$ cat config.mk
export PLATFORM = asap7
export DESIGN_NAME = any1_gpredictor
export DESIGN_NICKNAME = d
export VERILOG_FILES = /design/src/rtl/any1_gpredictor.sv
export SDC_FILE = /design/constraint.sdc
export NUM_CORES = 1
export LEC_CHECK = 0
export BUFFER_PORTS_ARGS = -buffer_cell BUFx2_ASAP7_75t_R
export CORE_MARGIN = 0.75
export CORE_UTILIZATION = 69
export CORNER = TC
export DETAILED_ROUTE_END_ITERATION = 8
export PLACE_DENSITY = 0.88
export REMOVE_ABC_BUFFERS = 1
export SLEW_MARGIN = 20
export SYNTH_ARGS = -nofsm -noshare
export SYNTH_HDL_FRONTEND = slang
export SYNTH_SLANG_ARGS = --single-unit
$ cat constraint.sdc
# times in ps, capacitances in fF
create_clock -name clk -period 960 [get_ports clk]
set_input_delay 192 -clock clk [delete_from_list [all_inputs] [get_ports clk]]
set_output_delay 192 -clock clk [all_outputs]
set_load 3 [all_outputs]
$ cat src/rtl/any1_gpredictor.sv
// Global-history branch direction predictor (gselect/gshare) with a post-reset
// table sweep, checkpointed speculative history and a bypassed 2-stage counter update.
module any1_gpredictor #(
    parameter int IP_LSB    = 3,
    parameter int TBL_BITS  = 9,
    parameter int HIST_BITS = 2,
    parameter int MODE      = 0,
    parameter int CTR_BITS  = 2
) (
    input  logic                 clk,
    input  logic                 rst,
    input  logic                 en,
    output logic                 ready,
    input  logic [31:0]          ip,
    input  logic                 ip_valid,
    input  logic                 isBranch,
    output logic                 predict_valid,
    output logic                 predict_taken,
    output logic [HIST_BITS-1:0] pred_hist,
    input  logic                 xisBranch,
    input  logic [31:0]          xip,
    input  logic [HIST_BITS-1:0] xhist,
    input  logic                 takb,
    input  logic                 xmispredict
);
    localparam int DEPTH = 2 ** TBL_BITS;
    localparam logic [CTR_BITS-1:0] WEAK = CTR_BITS'(1) << (CTR_BITS - 1);

    typedef enum logic {INIT, RUN} state_t;
    state_t state, state_nxt;

    logic [CTR_BITS-1:0]  tbl [DEPTH];
    logic [TBL_BITS-1:0]  init_ptr, pidx, xidx, u2_idx;
    logic [CTR_BITS-1:0]  u2_ctr, u2_new, pred_ctr, u1_ctr;
    logic [HIST_BITS-1:0] ghist;
    logic                 u2_vld, u2_takb, pred_go, upd_go;

    function automatic logic [HIST_BITS-1:0] shl(input logic [HIST_BITS-1:0] h, input logic b);
        logic [HIST_BITS:0] t;
        t = {h, b};
        return t[HIST_BITS-1:0];
    endfunction

    generate
        if (MODE == 0) begin : g_sel
            assign pidx = {ip[IP_LSB+TBL_BITS-HIST_BITS-1:IP_LSB], ghist};
            assign xidx = {xip[IP_LSB+TBL_BITS-HIST_BITS-1:IP_LSB], xhist};
        end else begin : g_share
            assign pidx = ip[IP_LSB+TBL_BITS-1:IP_LSB] ^ TBL_BITS'(ghist);
            assign xidx = xip[IP_LSB+TBL_BITS-1:IP_LSB] ^ TBL_BITS'(xhist);
        end
    endgenerate

    logic unused_bits;
    assign unused_bits = &{1'b0, ip, xip};

    assign ready   = (state == RUN);
    assign pred_go = ready & en & ip_valid;
    assign upd_go  = ready & en & xisBranch;

    always_comb begin
        u2_new = u2_ctr;
        if (u2_takb) begin
            if (u2_ctr != '1) u2_new = u2_ctr + CTR_BITS'(1);
        end else begin
            if (u2_ctr != '0) u2_new = u2_ctr - CTR_BITS'(1);
        end
    end

    // Both read ports see the in-flight U2 result so same-index traffic never reads stale.
    assign pred_ctr = (u2_vld && u2_idx == pidx) ? u2_new : tbl[pidx];
    assign u1_ctr   = (u2_vld && u2_idx == xidx) ? u2_new : tbl[xidx];

    always_comb begin
        state_nxt = state;
        if (state == INIT && init_ptr == '1) state_nxt = RUN;
    end

    always_ff @(posedge clk) begin
        if (state == INIT)  tbl[init_ptr] <= WEAK;
        else if (u2_vld)    tbl[u2_idx]   <= u2_new;
    end

    always_ff @(posedge clk or posedge rst) begin
        if (rst) begin
            state         <= INIT;
            init_ptr      <= '0;
            ghist         <= '0;
            u2_vld        <= 1'b0;
            u2_idx        <= '0;
            u2_ctr        <= '0;
            u2_takb       <= 1'b0;
            predict_valid <= 1'b0;
            predict_taken <= 1'b0;
            pred_hist     <= '0;
        end else begin
            state <= state_nxt;
            if (state == INIT) init_ptr <= init_ptr + TBL_BITS'(1);

            predict_valid <= pred_go;
            if (pred_go) begin
                predict_taken <= pred_ctr[CTR_BITS-1];
                pred_hist     <= ghist;
            end

            u2_vld <= upd_go;
            if (upd_go) begin
                u2_idx  <= xidx;
                u2_ctr  <= u1_ctr;
                u2_takb <= takb;
            end

            // Checkpoint restore takes priority over the speculative shift.
            if (upd_go && xmispredict)
                ghist <= shl(xhist, takb);
            else if (en && predict_valid && isBranch)
                ghist <= shl(ghist, predict_taken);
        end
    end
endmodule

# Word-level counts from Yosys, hierarchy flattened
# Memories as Yosys holds them, arrays and structs flattened. A register that Yosys moved wholly into a read port is not among the register bits.
# Cells that the tools add are included.
# word_totals
ram_bits	1024
output_inout_bits	5
ff_bits	26
mem_count	1
# classes
n_reduce_logical	7
n_eq_ne	2
muxes	12
bitwise	4
add_sub_neg	3
# mem_list
memory	depth	word_bits	rd	rd_ports_with_merged_regs	wr	line_no	source
tbl	512	2	2	2	1	32	logic [CTR_BITS-1:0] tbl [DEPTH];
# ops
op	count
2-bit 2-to-1 mux	6
9-bit by 1-bit adder with 9-bit output, second input constant	1
9-bit == test, second input constant	1
9-bit 2-to-1 mux	1
1-bit 2-to-1 mux	5
1-bit logical AND	4
2-bit nonzero test	2
1-bit AND	3
2-bit by 1-bit adder with 2-bit output, second input constant	1
2-bit inequality test, second input constant	1
2-bit OR reduction	1
2-bit by 1-bit subtractor with 2-bit output, second input constant	1
1-bit inverter	1

# Longest topological paths before layout
# Gate-level depths: netlist of the first run.
# depth
depth_word	5
depth_mapped	11
depth_no_buf	8

# Worst setup path before layout of the first run
# No wires, ideal clock.
# synth_timing
path_type	in2reg
start	input port xhist[0]
end	register u2_ctr[1], read port of tbl
slack_ps	489.6
path_buffers	3
arrival_time_ps	462.1
setup_ps	8.3
stages	11
t_required_ps	951.7
cell_sequence	BUFx12f BUFx12f BUFx12f NAND2x1 OA211x2 OA21x2 OA221x2 OA33x2 AO21x1 AND4x1 OA21x2
# synth_lines
item	line_no	source
start: declaration	22	input logic [HIST_BITS-1:0] xhist,
end: declaration	34	logic [CTR_BITS-1:0] u2_ctr, u2_new, pred_ctr, u1_ctr;

==> results of run 1 <==
final cells by class:
type	instances	area (um2)	area share (%)
multi-input combinational	4824	487.8	55.89
sequential	1053	309.6	35.47
inverter	540	23.77	2.723
clock buffer	85	22.23	2.547
timing repair buffer	138	16.85	1.931
tap	331	9.652	1.106
clock inverter	17	1.633	0.1871
tie	29	1.268	0.1453
power groups by stage:
stage                     Clock, mW  Sequential [mW]  Combinational (mW)
after CTS                     0.954             1.29               0.184
after detailed placement          0             1.33               0.184
after global routing          0.990             1.28               0.193
after floorplan                   0             1.33               0.127
final                         0.962             1.28               0.189
after global placement            0             1.33               0.183
kinds of logic after synthesis:
family                     Yosys count  share of synthesized area (%)
xor gates and xnor gates            22                         0.3993
other                                1                       0.004950
DFF                               1053                          35.04
adders and majority gates            2                        0.02970
buffers and inverters             1289                          9.743
and+or+nand+nor                   2451                          24.32
AOI/OAI and AO/OA                 2349                          30.47
cell usage in the layout (no fill, tap or decap), drive strengths merged, types with 52 or more instances in the layout:
| master | synthesis | routed |
|---|---|---|
| AND3 | 1031 | 1031 |
| DFFHQN | 1024 | 1024 |
| NAND2 | 925 | 925 |
| AOI21 | 770 | 770 |
| AO21 | 664 | 664 |
| INV | 540 | 556 |
| NOR2 | 408 | 408 |
| OA211 | 386 | 386 |
| BUF | 749 | 223 |
| OA21 | 210 | 210 |
| AO221 | 192 | 192 |
| OA221 | 96 | 96 |
| AND2 | 52 | 52 |
worst max-delay path: stages:
cell and delay [ps]:
BUFx3 48, INVx3 80, AND2x2 85, BUFx6f 50, AO221x1 64, OA221x2 30, OA33x2 30, AO21x1 24
AND4x1 34, OA21x2 22
sequential cells by signal (all words and copies together) (netlist names):
signal and count:
tbl 1024, init_ptr 9, u2_idx 9, ghist 2, pred_hist 2, u2_ctr 2
predict_taken 1, predict_valid 1, ready 1, u2_takb 1, u2_vld 1
worst min path at each step:
| stage | startpoint | endpoint | depth (start not counted) |
|---|---|---|---|
| floorplan | tbl[100][1] | tbl[100][1] | 1 |
| global placement | tbl[488][1] | tbl[488][1] | 1 |
| global route | tbl[155][1] | tbl[155][1] | 1 |
| CTS | tbl[259][1] | tbl[259][1] | 1 |
| detailed placement | tbl[355][1] | tbl[355][1] | 1 |
| finish | tbl[155][1] | tbl[155][1] | 1 |
through the flow:
| stage | instances | utilization [%] | total power [mW] | TNS, ps |
|---|---|---|---|---|
| after floorplan | 6446 | - | 1.457 | -3707 |
| after global placement | 6903 | 66.31 | 1.514 | 0 |
| after detailed placement | 6905 | 66.36 | 1.514 | 0 |
| after CTS | 7007 | 68.23 | 2.426 | 0 |
| after global routing | 7017 | 68.51 | 2.465 | 0 |
| final | 7017 | 68.51 | 2.435 | 0 |
layer usage:
metal	share of wire, %	up-vias	global-route usage (%)
M1	-	23630	-
M2	30	34450	39.51
M3	49	5394	35.71
M4	18	465	4.566
M5	2.9	18	3.425
M6	0.15	0	0
M7	0	-	0
==> run metrics, run 1 <==
outcome complete, no violations; Setup Skew 15.31 ps; Final #Nets 6715; CTS H-tree lvls 2; Syn Area/Cell between 0.1 and 0.15 um2; pwr dens between 2000 and 3000 mW/mm2; VDD IR max ~1900 uV; Distinct cells, synth 33; later-pin clock latency in the skew report roughly 120 ps; hpwl dp 11.92 mm; die area 0.001390 mm2; routed wl M3 roughly 10 mm; Syn. warnings 1; min Tclk post-route around 650 ps; Post-synth ARST share under 10%; row cnt 132; dominant synthesized flop cell DFFHQNx1; crit start category primary input; top-count cell post-synth AND3x1; fin area 872.8 um2; clk root buf BUFx8; Clk pin slew, worst setup/hold paths 18 ps; Final Hold Fails 0; Vias 63950; worst hold slack 52.43 ps; CTS Buf Count 55; Yosys reg bits about 1100; Cell Int Power about 1.9 mW; leakage 803.1 nW; final WL 20.47 mm; vias in the first global route between 50000 and 60000; Placer Congestion 0.6028; Routed Antenna Nets 0; sw power 0.5699 mW; Die W around 37 um; hold-fix buffers at CTS 0; GRT overflow 0; Iteration-0 DRC Markers 2076; area share of the largest cell type after synthesis about 34%; layout cell share with drive strength beyond 1 between 15 and 20%; HP Class flop to flop; clock power share around two fifths; TritonRoute pass-1 iters 5; DRT M2 WL roughly 6.1 mm; switching share of power 23.41%; cell taking the most area after synthesis DFFHQNx1; Mapped Cells 7167; M4 wire length 3.600 mm; Worst Path Max Fanout 68; Slew HR 6.785%; Ports 79; Layout area overhead -1.213%; Vias/cell 9.114; CP Class primary input to flop; Logic pwr share 7.8%; core area 0.001274 mm2; worst r2r dst tbl[59][0]; antenna cells 0; RSZ-0062 raised after global routing false; reg2reg setup slack 363 ps; final setup margin 308.8 ps; arrival time of the worst setup path 737 ps; post-DR wirelength/cell 2.917 um; Placement Setup Slack roughly 240 ps; Fill cells 6239; Peak Freq around 1500 MHz; Worst Setup SP xip[3]; most common library cells after synthesis 1031 x AND3x1, 1024 x DFFHQNx1, 925 x NAND2x1, 770 x AOI21x1, 663 x AO21x1; Reg2Reg Depth 9; Worst EP required 1046 ps; area post-placement between 800 and 900 um2; clk sink count 1053; port buffer count 28; Seq pwr share 52.7%; largest net degree at the start of global routing 144; CP endpoint u2_ctr[0]; final setup fails 0; DRC viols 0; sequential area share after synthesis 35.04%; PostCTS Resize Cnt 0; Reg2Reg Launch Point ready; Die Ht 37.28 um; Setup Fix Bufs, Post-CTS 0; Longest Clk Path Bufs 3; CTS tree built; Cell Area, Synth 883.5 um2; GRT Util Overall 17.11%; worst slew pin tran 298.3 ps; first-pass GRT wire length 30.60 mm; max-slew violations 0; max_cap viols 0; Setup crit end kind flop; initial core utilization 69.35%; Final Cycle Share 67.84%; synth top area cells DFFHQNx1 34%, AND3x1 10%, AOI21x1 10%
No activity file was read; power rests on OpenSTA's default activity.
==> run 2: changes to the inputs <==
- ABC_AREA: not set -> 1
- CORE_UTILIZATION: 69 -> 58
- PLACE_DENSITY: 0.88 -> 0.79
- clock period: 960 -> 595 ps (I/O delays scaled with it)
==> run 2 against run 1 <==
The run now ends with max-slew violations unresolved. Clock power is 65% higher. Total power is 66% higher. Setup slack worse by 240 ps. Combinational power is 110% higher. Clock skew is 1.5 ps lower. Largest cell class unchanged. Largest power group unchanged. Highest routed layer unchanged.
==> run metrics, run 2 <==
Yosys reg bits 1053 (unchanged); layout cell share with drive strength beyond 1 17.85% (+2.1 points); die area 0.001711 mm2 (+23%); DRT M2 WL 7.649 mm (+25%); final WL 22.32 mm (+9.0%); final setup margin 65.07 ps (-243.7 ps); worst slew pin tran 376.5 ps (+78.20 ps); Setup Skew 13.85 ps (-1.462 ps); crit start category flop; DRC viols 0 (unchanged); routed wl M3 11.15 mm (+10%); Placement Setup Slack 32.66 ps (-206.4 ps); clk root buf BUFx8; Iteration-0 DRC Markers 1294 (-38%); Fill cells 7886 (+26%); Largest register FFs 1024 (unchanged); most common library cells after synthesis 1068 x OAI21x1, 1024 x DFFHQNx1, 1007 x NOR2x1, 971 x NAND2x1, 933 x AO21x1; arrival time of the worst setup path 623 ps (-114 ps); Routed Antenna Nets 0 (unchanged); Final Power 4.052 mW (+66%); hpwl dp 13.50 mm (+13%); Reg2Reg Launch Point ghist[0]; hold-fix buffers at CTS 0 (unchanged); Final Hold Fails 0 (unchanged); first-pass GRT wire length 33.15 mm (+8.3%); CTS H-tree lvls 2 (unchanged); Final #Nets 7250 (+8.0%); GRT overflow 0 (unchanged); top-count cell post-synth OAI21x1; Longest Clk Path Bufs 3 (unchanged); largest registers tbl: 1024 flops, init_ptr: 9 flops, u2_idx: 9 flops; Distinct cells, synth 42 (+27%); PostCTS Resize Cnt 0 (unchanged); GRT Util Overall 15.35% (-1.8 points); Placer Congestion 0.5881 (-2.4%); vias in the first global route 57780 (+1.9%); Peak Freq ~1900 MHz; outcome finished, violations left; failing checks max-slew violations; clk sink count 1053 (unchanged); final core occ 59.05% (-9.5 points); Final Cycle Share 89.06%; port buffer count 28 (unchanged); CP Class flop to flop; largest net degree at the start of global routing 183 (+27%); cell taking the most area after synthesis DFFHQNx1; Die W 41.36 um (+11%); Vias 65970 (+3.2%); synth top area cells DFFHQNx1 32%, OAI21x1 14%, NOR2x1 9.6%; Post-synth ARST share 2.754% (unchanged); max_cap viols 0 (unchanged); dominant synthesized flop cell DFFHQNx1; core area 0.001582 mm2 (+24%); row cnt 147 (+11%); Setup Fix Bufs, Post-CTS 0 (unchanged); most common cell after layout, fill and taps aside OAI21x1; sequential area share after synthesis 33.59% (-1.4 points); max-slew violations 48 (+48); CTS tree built; Setup crit end kind flop; initial core utilization 58.26% (-11 points); post-DR wirelength/cell 2.941 um (+0.84%); footprint of the multi-input gates 542.2 um2 (+11%); Syn. warnings 1 (unchanged); Reg area 309.6 um2 (unchanged); Reg with most FFs tbl; Worst Path Max Fanout 59 (-13%); final setup fails 0 (unchanged); HP Class primary input to asynchronous set/reset pin; RSZ-0062 raised after global routing false; Worst Setup SP ghist[0]; antenna cells 0 (unchanged); most frequent cells in the layout 1068 x OAI21x1, 1024 x DFFHQNx1, 1007 x NOR2x1; leakage 883.7 nW (+10%); Vias/cell 8.695 (-4.6%); Worst EP required 688 ps (-357 ps); later-pin clock latency in the skew report 114 ps (-2 ps); min Tclk post-route 529.9 ps; Mapped Cells 7483 (+4.4%); Clk pin slew, worst setup/hold paths 18 ps (about the same); Slew HR -17.65% (-24 points); VDD IR max 3238 uV (+71%); Ports 79 (unchanged); Cell Area, Synth 921.5 um2 (+4.3%); CTS Buf Count 56 (+1.8%); area share of the largest cell type after synthesis 32.40% (-1.4 points); M4 wire length 3.113 mm (-14%); Syn Area/Cell 0.1232 um2 (-0.10%); Layout area overhead 1.354%; Die Ht 41.36 um (+11%); TritonRoute pass-1 iters 7 (+2); pwr dens 4339 mW/mm2 (+56%)
[run 2: worst max-delay path, cell delays in order, from the launching register on]
cell and delay (ps):
DFFASRHQNx1 91, BUFx10 51, BUFx6f 54, AO21x1 47, AO21x1 25, AOI21x1 14, NOR2x1 24, NOR2x1 20
OAI21x1 14, NAND3x1 26, NAND2x1 13, NAND2x1 19, AOI21x1 14, OAI21x1 13
[run 2: stage by stage]
stage | setup TNS, ps | cells | instance area [um2] | hold WS [ps]
6_report | 0 | 7588 | 934.0 | 28.81
5_1_grt | 0 | 7588 | 934.0 | 20.69
4_1_cts | 0 | 7585 | 932.7 | 18.51
3_5_place_dp | 0 | 7483 | 908.3 | 55.45
3_3_place_gp | 0 | 7482 | 907.9 | 54.82
2_1_floorplan | -581757 | 6913 | 871.5 | 53.44
[run 2: cells by family (layout without fill, tap and decap cells)]
group | after synthesis | in the layout | share of synthesized area (%)
AND/OR/NAND/NOR | 2259 | 2259 | 22.38
buffers and inverters | 1012 | 721 | 7.561
XOR/XNOR | 23 | 23 | 0.4003
AO/OA/AOI/OAI | 3134 | 3134 | 36.05
adder cells (fa/ha/maj) | 1 | 1 | 0.01424
other | 1 | 29 | 0.004746
flip-flops | 1053 | 1053 | 33.59
[run 2: final timing paths]
kind / endpoint / slack [ps] / depth (start not counted)
max reg2reg: predict_taken / 65 / 13
max in group asynchronous: u2_vld / 517 / 2
min in group clk: u2_takb / 29 / 2
min: predict_valid / 29 / 2
min reg2reg: tbl[98][1] / 56 / 1
max: predict_taken / 65 / 13
[run 2: power breakdown]
| part | leakage, nW | internal, mW | switching (mW) |
|---|---|---|---|
| combinational | 623 | 0.142 | 0.253 |
| sequential | 224 | 2.07 | 0 |
| clock | 36.8 | 0.831 | 0.754 |
| total | 884 | 3.04 | 1.01 |
[run 2: final cells by class]
cell class                      count  area share [%]
Clock inverter                      4         0.05776
Tie cell                           29          0.1358
Tap cell                          368           1.149
Timing Repair Buffer              205           2.878
Sequential cell                  1053           33.15
Inverter                          414           2.026
Clock buffer                       98           2.554
Multi-Input combinational cell   5417           58.05
[run 2: metal layers]
| metal | GRT usage (%) | share of wire, % | vias to the layer above |
|---|---|---|---|
| M1 | - | - | 24150 |
| M2 | 36.83 | 34 | 36650 |
| M3 | 32.49 | 50 | 4880 |
| M4 | 3.054 | 14 | 291 |
| M5 | 1.902 | 1.8 | 8 |
| M6 | 0 | 0.027 | 0 |
| M7 | 0 | 0 | - |
